File: src/rtl/serial_add_ctrl_if.sv
// Request/response bundle between a requester and the bit-serial adder controller.
interface serial_add_ctrl_if #(
    parameter int WIDTH = 8
);
    logic             start;
    logic [WIDTH-1:0] a;
    logic [WIDTH-1:0] b;
    logic             cin;
    logic             busy;
    logic             done;
    logic [WIDTH-1:0] sum;
    logic             cout;

    modport master (output start, a, b, cin, input  busy, done, sum, cout);
    modport slave  (input  start, a, b, cin, output busy, done, sum, cout);
endinterface

File: src/rtl/serial_add_ctrl.sv
// Bit-serial adder: one shared full adder, LSB first, one bit per clock,
// with a start/done handshake and registered result.

// One-bit gate-level full adder shared by every bit position.
module addbit (
    input  logic a,
    input  logic b,
    input  logic ci,
    output logic sum,
    output logic co
);
    logic n1, n2, n3;

    xor x1 (n1, a, b);
    xor x2 (sum, n1, ci);
    and a1 (n2, a, b);
    and a2 (n3, n1, ci);
    or  o1 (co, n2, n3);
endmodule

module serial_add_ctrl #(
    parameter int WIDTH = 8
) (
    input  logic             clock,
    input  logic             reset,
    serial_add_ctrl_if.slave bus
);
    localparam int              CW   = $clog2(WIDTH + 1);
    localparam logic [CW-1:0]   LAST = CW'(WIDTH - 1);

    typedef enum logic [1:0] {
        IDLE = 2'd0,
        RUN  = 2'd1,
        DONE = 2'd2
    } state_t;

    state_t           state, state_n;
    logic [WIDTH-1:0] opa, opb, acc, acc_nxt;
    logic [WIDTH-1:0] sum_q;
    logic             carry_q, cout_q;
    logic [CW-1:0]    cnt;
    logic             busy_q, done_q;
    logic             s, co;
    logic             last;

    addbit u_addbit (
        .a   (opa[0]),
        .b   (opb[0]),
        .ci  (carry_q),
        .sum (s),
        .co  (co)
    );

    // New sum bit enters at the MSB; after WIDTH shifts bit 0 sits at acc[0].
    // Written as a truncated shift so WIDTH=1 needs no special slice.
    assign acc_nxt = WIDTH'({s, acc} >> 1);
    assign last    = (cnt == LAST);

    // Next-state logic: RUN ends on the edge that consumes the MSB.
    always_comb begin
        state_n = state;
        case (state)
            IDLE:    if (bus.start) state_n = RUN;
            RUN:     if (last)      state_n = DONE;
            DONE:    state_n = IDLE;
            default: state_n = IDLE;
        endcase
    end

    // State register; busy/done registered from next state so outputs come straight from flops.
    always_ff @(posedge clock or posedge reset) begin
        if (reset) begin
            state  <= IDLE;
            busy_q <= 1'b0;
            done_q <= 1'b0;
        end else begin
            state  <= state_n;
            busy_q <= (state_n == RUN);
            done_q <= (state_n == DONE);
        end
    end

    // Operand/accumulator shifting, carry chain across cycles, and result capture.
    always_ff @(posedge clock or posedge reset) begin
        if (reset) begin
            opa     <= '0;
            opb     <= '0;
            acc     <= '0;
            carry_q <= 1'b0;
            cnt     <= '0;
            sum_q   <= '0;
            cout_q  <= 1'b0;
        end else begin
            case (state)
                IDLE: begin
                    if (bus.start) begin
                        opa     <= bus.a;
                        opb     <= bus.b;
                        carry_q <= bus.cin;
                        cnt     <= '0;
                        acc     <= '0;
                    end
                end
                RUN: begin
                    acc     <= acc_nxt;
                    opa     <= opa >> 1;
                    opb     <= opb >> 1;
                    carry_q <= co;
                    cnt     <= cnt + 1'b1;
                    if (last) begin
                        sum_q  <= acc_nxt;
                        cout_q <= co;
                    end
                end
                default: ;
            endcase
        end
    end

    assign bus.busy = busy_q;
    assign bus.done = done_q;
    assign bus.sum  = sum_q;
    assign bus.cout = cout_q;
endmodule

File: src/flat_wrapper.sv
// flat-port wrapper written by rule: the top's interface ports become plain ports
module serial_add_ctrl_flat 
#(
    parameter int WIDTH = 8
)
  (clock, reset, bus_start, bus_a, bus_b, bus_cin, bus_busy, bus_done, bus_sum, bus_cout);
  serial_add_ctrl_if #(.WIDTH(WIDTH)) bus_i ();
  input  logic clock;
  input  logic reset;
  input wire logic [$bits(bus_i.start)-1:0] bus_start;
  input wire logic [$bits(bus_i.a)-1:0] bus_a;
  input wire logic [$bits(bus_i.b)-1:0] bus_b;
  input wire logic [$bits(bus_i.cin)-1:0] bus_cin;
  output wire logic [$bits(bus_i.busy)-1:0] bus_busy;
  output wire logic [$bits(bus_i.done)-1:0] bus_done;
  output wire logic [$bits(bus_i.sum)-1:0] bus_sum;
  output wire logic [$bits(bus_i.cout)-1:0] bus_cout;
  assign bus_i.start = bus_start;
  assign bus_i.a = bus_a;
  assign bus_i.b = bus_b;
  assign bus_i.cin = bus_cin;
  assign bus_busy = bus_i.busy;
  assign bus_done = bus_i.done;
  assign bus_sum = bus_i.sum;
  assign bus_cout = bus_i.cout;
  serial_add_ctrl #(.WIDTH(WIDTH)) u_core (.clock(clock), .reset(reset), .bus(bus_i));
endmodule
File: config.mk
export PLATFORM = ihp-sg13g2
export DESIGN_NAME = serial_add_ctrl_flat
export DESIGN_NICKNAME = d
export VERILOG_FILES = /design/src/rtl/serial_add_ctrl_if.sv /design/src/rtl/serial_add_ctrl.sv /design/src/flat_wrapper.sv
export SDC_FILE = /design/constraint.sdc
export NUM_CORES = 1
export LEC_CHECK = 0
export ABC_AREA = 1
export CAP_MARGIN = 20
export CORE_MARGIN = 24
export CORE_UTILIZATION = 40
export CTS_CLUSTER_SIZE = 5
export DETAILED_ROUTE_END_ITERATION = 12
export DONT_BUFFER_PORTS = 1
export GPL_TIMING_DRIVEN = 0
export PLACE_DENSITY = 0.55
export SYNTH_ARGS = -nofsm -noshare
export SYNTH_HDL_FRONTEND = slang
export SYNTH_HIERARCHICAL = 1
export SYNTH_SLANG_ARGS = --single-unit
File: constraint.sdc
create_clock -name clock -period 1.55 [get_ports clock]
set_clock_uncertainty 0.15 [all_clocks]
set_input_delay 0.31 -clock clock [delete_from_list [all_inputs] [get_ports clock]]
set_output_delay 0.31 -clock clock [all_outputs]
set_load 0.05 [all_outputs]
After elaboration in Yosys (flattened, before gate mapping)
Index checks and enable logic that the tools add are counted.
Storage, ports and cells
  bits in registers: 42
  output and inout port bits: 11
  logic and storage cells: 38
Cells by class
  $add $sub $neg: 1
  equal/unequal tests: 5
  muxes and demuxes: 13
  bitwise logic cells: 5
  reduce and logical (&&, ||, !) cells: 4
Operators with widths (number)
  $pmux 8 s2: 3
  $mux 8: 3
  $pmux 4 s2: 1
  $add 4x1->4 const B: 1
  $eq 2x1->1 const B: 2
  $eq 4x3->1 const B: 1
  $mux 2: 2
  $mux 4: 1
  $pmux 2 s2: 1
  $reduce_and 2->1: 2
  $and 1x1->1: 2
  $eq 2x2->1 const B: 1
  $logic_not 2->1: 1
  $ne 2x2->1 const B: 1
  $pmux 1 s2: 1
  $reduce_bool 2->1: 1
  $xor 1x1->1: 2
  $mux 1: 1
  $or 1x1->1: 1

Logic depth before layout (Yosys ltp)
Gate-level depths: netlist (run 1).
  depth in word-level cells: 4
  gate-level depth with buffers: 6

Cells and area by module
Netlist (run 1), hierarchy kept.
By module, submodules not included
  serial_add_ctrl: times used 1, cells each 189, area each 3186.1 µm²
  addbit: times used 1, cells each 11, area each 88.9 µm²

Least setup slack after synthesis (run 1)
Ideal clock, no wire load.
  path kind: register -> register
  start: register, netlist name u_core/bus.busy
  end: register u_core.cout_q, in the netlist u_core/bus.cout
  library setup time: 121 ps
  data arrival time: 869 ps
  data required time: 1279 ps
  path slack: 411 ps
  stages on the path, launching flop included: 7
  buffers on the path: 1
  path through: dfrbpq_1 inv_8 nor2_2 nand2_2 buf_4 nand2_1 nand2_1
RTL lines
  end signal, assigned: line serial_add_ctrl.sv:112  | cout_q <= co;
  end, declared: line serial_add_ctrl.sv:40  | logic carry_q, cout_q;

==> results of run 1 <==
==> logic make-up after synthesis <==
| logic type | after synthesis | synth area share [%] |
|---|---|---|
| AOI/OAI and AO/OA | 42 | 11.80 |
| DFF | 39 | 58.34 |
| xor gates and xnor gates | 1 | 0.4432 |
| buffers and inverters | 26 | 7.202 |
| and+or+nand+nor | 92 | 22.22 |
==> synth_stat cells, drive strengths merged <==
cell type | instances | share of area, %
nor3 | 1 | 0.50
nor2b | 1 | 0.28
nand2b | 1 | 0.28
xnor2 | 1 | 0.44
nor2 | 17 | 4.0
buf | 9 | 3.9
o21ai | 25 | 6.9
nand2 | 56 | 13
dfrbpq | 39 | 58
inv | 17 | 3.3
nand3 | 16 | 4.4
a21oi | 17 | 4.9
==> worst max-delay path, delay by kind of cell (launching register included) <==
| family | cells | cell delay (ns) |
|---|---|---|
| flip-flops | 1 | 0.38 |
| buffers and inverters | 3 | 0.43 |
| AO/OA/AOI/OAI | 2 | 0.17 |
| AND/OR/NAND/NOR | 1 | 0.11 |
==> what timing repair did <==
| item | CTS | global route |
|---|---|---|
| hold buffers | 0 | 0 |
| gates resized for setup | 0 | 1 |
| endpoints found under the setup margin | 0 | 2 |
| setup buffers | 0 | 0 |
==> metal layers <==
metal	vias up	global-route usage [%]	wire length, um
Metal3	8	7.357	2776
Metal2	627	11.44	3154
Metal1	727	-	-
Metal4	0	0	82
Metal5	-	0	0
==> final cells by class <==
type / instances / area, um2 / share of cell area [%]
flip-flops and latches: 39 / 1912 / 54.30
clock inverters: 1 / 5.443 / 0.1546
inverters: 17 / 107.1 / 3.040
multi-input cells: 135 / 1129 / 32.05
clock buffers: 9 / 130.6 / 3.709
repair buffers: 15 / 108.9 / 3.091
plain buffers: 9 / 128.8 / 3.658
==> worst paths after layout <==
path | start | to | slack, ns | cells after the start
worst min register to register | u_core/acc[1] | u_core/acc[1] | 0.14 | 2
worst max-delay path | u_core/bus.done | u_core/opa[6] | 0.18 | 6
min in group asynchronous | reset | u_core/opa[7] | 0.26 | 2
worst max register to register | u_core/bus.done | u_core/opa[6] | 0.18 | 6
max in group asynchronous | reset | u_core/cnt[1] | 0.63 | 3
worst min-delay path | bus_b[7] | u_core/opb[7] | 0.05 | 2
==> registers in the layout, indices dropped and copies added, names as in the netlist <==
register         flops
u_core/bus.done      1
u_core/opb           8
u_core/cnt           4
u_core/carry_q       1
u_core/bus.sum       8
u_core/acc           7
u_core/bus.cout      1
u_core/bus.busy      1
u_core/opa           8
==> report_power, final <==
group	switching, mW	internal (mW)
Sequential	0.354	1.98
Clock	0.223	0.215
Combinational	0.619	0.442
==> results by group, run 1 <==
Finish
  • Post-layout util: 44.89%
  • Final cell count without fillers: 225
  • Commonest non-fill, non-tap cell in the layout: nand2_1
  • Finished Cell Area: 3522 um2
  • Most frequent cells in the layout: nand2_1, dfrbpq_1, o21ai_1
  • Share of layout cells above drive strength 1: 12.00%
  • Nets: 246
  • Area Overhead vs Synth: 7.535%
  • Fillcell total: 478
  • Antenna fix cells: 0

Worst setup path
  • CP peak stage delay: 0.38 ns
  • CP startpoint kind: flip-flop
  • Arr. time, crit path: 1.32 ns
  • Crit path cell chain: inv_1 -> nand2_2 -> buf_2 -> buf_1 -> o21ai_1 -> a21oi_1
  • Worst setup EP type: flip-flop
  • Crit-path slowest cell: dfrbpq_1
  • WS Path Type: flip-flop to flip-flop
  • Critical Path RT: 1.50 ns
  • Crit-path max FO: 8

Detailed routing
  • 1st-pass router iterations: 4
  • Vias per cell: 6.053
  • WL/cell: 26.72 um
  • Total Wirelength: 6.013 mm
  • Post-route ant nets: 0
  • DR iter-0 viols: 60
  • Via count: 1362
  • Residual DRC: 0

Placement
  • Placed Area: 3384 um2
  • Final HPWL DP: 4.660 mm
  • Port Buffers: 0
  • Worst slack at placement: 0.09707 ns
  • Dpl cells: 215
  • GPL Wtd Cong: 0.4790

Clocking
  • H-tree Lvls: 3
  • Clock buffer depth: 2
  • Clock root cell: buf_4
  • Worst-Skew Late Latency: 0.22 ns
  • Worst-path clk slew: 0.04 ns
  • Num Clock Sinks: 39
  • CTS buffer count: 9
  • CTS tree: done

GRT
  • Largest net degree at the start of global routing: 9
  • Remaining Overflow, GRT: 0
  • First-pass GRT wire length: 9.525 mm
  • GRT Overall Usage: 4.586%
  • Number of global-route vias before repair: 1466
  • Initial antenna violation count: 0

Logic synthesis
  • Netlist cell types: 20
  • Synth Warn #: 5
  • Sequential element share of the synthesized area: 58.34%
  • Avg Inst Size Synth: 16.37 um2
  • Synth Cell Area: 3275 um2
  • Register bit total from synthesis: 39
  • Mapped Nets: 220
  • Syn Inst Count: 200

STA
  • Slew @ Worst Pin: 0.3137 ns
  • Fin. max-slew vios: 0
  • Final setup vio count: 0
  • Setup TNS Final: 0 ns
  • Final hold slack: 0.05298 ns
  • PnR worst setup slack: 0.1837 ns
  • Final worst-path cycle share: 88.15%
  • Min cycle time layout: 1.366 ns
  • Endpoints failing hold: 0
  • Fmax: 731.9 MHz
  • Rel. slew slack: 87.49%
  • Max-fanout violation count: 0
  • Unrepaired setup endpoints after global routing: false

Floorplan
  • Initial Utilization: 41.74%
  • Well Taps: 0
  • Ports: 31
  • Die Y: 138.5 um
  • Core area: 7845 um2
  • Rows: 23
  • Die area: 19180 um2
  • DIE WIDTH: 138.5 um

Run status
  • Status: finished clean

Min path
  • Hold Path Class: input port to flip-flop

Power
  • Max VDD drop: 6.081 mV
  • PD cells: 1090 nW/um2
  • P_leak: 287.1 nW
  • Total power: 3.837 mW

Run
  • MaxCap Viol Count: 0
(Power assumes the default switching activity.)
==> run 2: changes to the inputs <==
--- a/config.mk
+++ b/config.mk
@@ -5,7 +5,6 @@
 export SDC_FILE = /design/constraint.sdc
 export NUM_CORES = 1
 export LEC_CHECK = 0
-export ABC_AREA = 1
 export CAP_MARGIN = 20
 export CORE_MARGIN = 24
 export CORE_UTILIZATION = 40
==> results by group, run 2 <==
Logic synthesis
  • Netlist cell types: 19
  • Avg Inst Size Synth: 23.44 um2
  • Mapped Nets: 155
  • Leading area contributor after synthesis: dfrbpq_1
  • Synth Warn #: 5
  • Most frequent cell after synthesis: dfrbpq_1
  • Sequential element share of the synthesized area: 60.39%
  • Main flop type after synthesis: dfrbpq_1
  • Register bit total from synthesis: 39
  • Synth Cell Area: 3164 um2
  • Synth top cells by count: dfrbpq_1, mux2_1, inv_1
  • Ranking of synthesized cells by area: dfrbpq_1, mux2_1, a22oi_1, buf_8, o21ai_1
  • Area share of the largest cell type after synthesis: 60.39%
  • Syn Inst Count: 135

Clocking
  • Post-CTS setup repair buffer count: 0
  • Clock root cell: buf_4
  • CTS resizes: 3
  • Num Clock Sinks: 39
  • Worst-Skew Late Latency: 0.23 ns
  • Hold-fix buffers at CTS: 0
  • Worst-path clk slew: 0.04 ns
  • CTS buffer count: 9
  • H-tree Lvls: 3
  • Clock buffer depth: 2
  • CTS tree: done

Floorplan
  • DIE WIDTH: 136.9 um
  • Core area: 7385 um2
  • Rows: 22
  • Ports: 31
  • Initial Utilization: 42.85%
  • Well Taps: 0
  • Die area: 18750 um2
  • Die Y: 136.9 um

Placement
  • Placed Area: 3259 um2
  • Port Buffers: 0
  • GPL Wtd Cong: 0.4648
  • Dpl cells: 148
  • Final HPWL DP: 4.154 mm

Finish
  • Antenna fix cells: 0
  • Finished Cell Area: 3402 um2
  • Final cell count without fillers: 158
  • Fillcell total: 434
  • Most frequent cells in the layout: mux2_1, dfrbpq_1, inv_1, buf_1
  • Area Overhead vs Synth: 7.511%
  • Share of layout cells above drive strength 1: 13.29%
  • Nets: 179

Min path
  • Hold_sp: bus_a[7]
  • Hold Path Class: input port to flip-flop
  • Hold Crit Endpoint: u_core/opa[7]
  • Hold path depth: 2

STA
  • Max-fanout violation count: 0
  • Fin. max-slew vios: 0
  • Min cycle time layout: 1.465 ns
  • Unrepaired setup endpoints after global routing: false
  • Setup TNS Final: 0 ns
  • Final worst-path cycle share: 94.54%
  • Fmax: 682.5 MHz
  • Endpoints failing hold: 0
  • Slew @ Worst Pin: 0.2553 ns
  • Rel. slew slack: 89.82%
  • Final setup vio count: 0

Worst setup path
  • Crit-path max FO: 8
  • Reg2reg path depth: 6
  • WS Path Type: flip-flop to flip-flop
  • Crit. path cell count: 6
  • Setup slack, reg-to-reg: 0.08 ns
  • RR Startpoint: u_core/bus.done
  • Critical Path RT: 1.51 ns
  • WP buf/inv: 3
  • Worst setup EP type: flip-flop
  • CP peak stage delay: 0.28 ns
  • Crit path cell chain: nand2b_2 -> buf_8 -> nor3_2 -> buf_8 -> buf_1 -> mux2_1
  • Most frequent CP cell: buf_8
  • Worst r2r dst: u_core/bus.sum[0]
  • Crit-path slowest cell: dfrbpq_2
  • Critical path's top delay family: buffers and inverters
  • CP startpoint kind: flip-flop
  • Arr. time, crit path: 1.42 ns

Detailed routing
  • WL/cell: 34.89 um
  • Total Wirelength: 5.513 mm
  • DR iter-0 viols: 53
  • Post-route ant nets: 0
  • 1st-pass router iterations: 4
  • Via count: 1053
  • Residual DRC: 0
  • Vias per cell: 6.665

GRT
  • First-pass GRT wire length: 8.467 mm
  • GRT Overall Usage: 4.202%
  • Number of global-route vias before repair: 1187
  • Remaining Overflow, GRT: 0
  • Initial antenna violation count: 0
  • Largest net degree at the start of global routing: 9

Run
  • MaxCap Viol Count: 0

Power
  • PD cells: 1120 nW/um2
  • Max VDD drop: 11.03 mV
  • P_leak: 265.1 nW
  • Total power: 3.811 mW

Run status
  • Status: finished clean
run 2: how the worst max path moves through the flow:
stage                     from                end  slack, ns
2_1_floorplan            reset      u_core/acc[1]       0.20
3_3_place_gp             reset      u_core/acc[5]      -0.06
3_5_place_dp   u_core/bus.busy      u_core/opa[6]      -0.17
4_1_cts        u_core/bus.busy      u_core/opa[6]       0.01
5_1_grt        u_core/bus.done  u_core/bus.sum[0]      0.007
6_report       u_core/bus.done  u_core/bus.sum[0]       0.08
run 2: kinds of logic after synthesis:
group / count (synthesis) / share of synthesized area, %
simple gates: 17 / 4.874
xor+xnor: 2 / 0.9175
buf+inv: 18 / 5.391
mux: 37 / 21.22
flops: 39 / 60.39
compound gates: 22 / 7.214
run 2: layout make-up:
type | instances | area [um2] | area share, %
Sequential cell | 39 | 1914 | 56.27
Multi-Input combinational cell | 78 | 1083 | 31.84
Clock buffer | 9 | 130.6 | 3.840
Buffer | 7 | 110.7 | 3.253
Timing Repair Buffer | 13 | 97.98 | 2.880
Inverter | 11 | 59.88 | 1.760
Clock inverter | 1 | 5.443 | 0.1600
run 2: routing by layer:
layer / vias up / routed length (um) / GRT usage [%]
Metal1: 552 / - / -
Metal2: 501 / 3071 / 10.51
Metal3: 0 / 2441 / 6.711
Metal4: 0 / 0 / 0
Metal5: - / 0 / 0
run 2: per-stage QoR:
stage	worst slack [ns]	hold slack [ns]	util, %
after global placement	-0.06240	0.1278	42.85
after CTS	0.01368	0.08657	46.04
after floorplan	0.2035	0.1123	-
after detailed placement	-0.1695	0.1503	44.13
after global routing	0.007074	0.09578	46.07
final	0.08469	0.09285	46.07
run 2: power breakdown:
group | internal, mW | switching (mW)
logic | 0.612 | 0.392
registers | 1.97 | 0.403
clock network | 0.214 | 0.222
total | 2.79 | 1.02
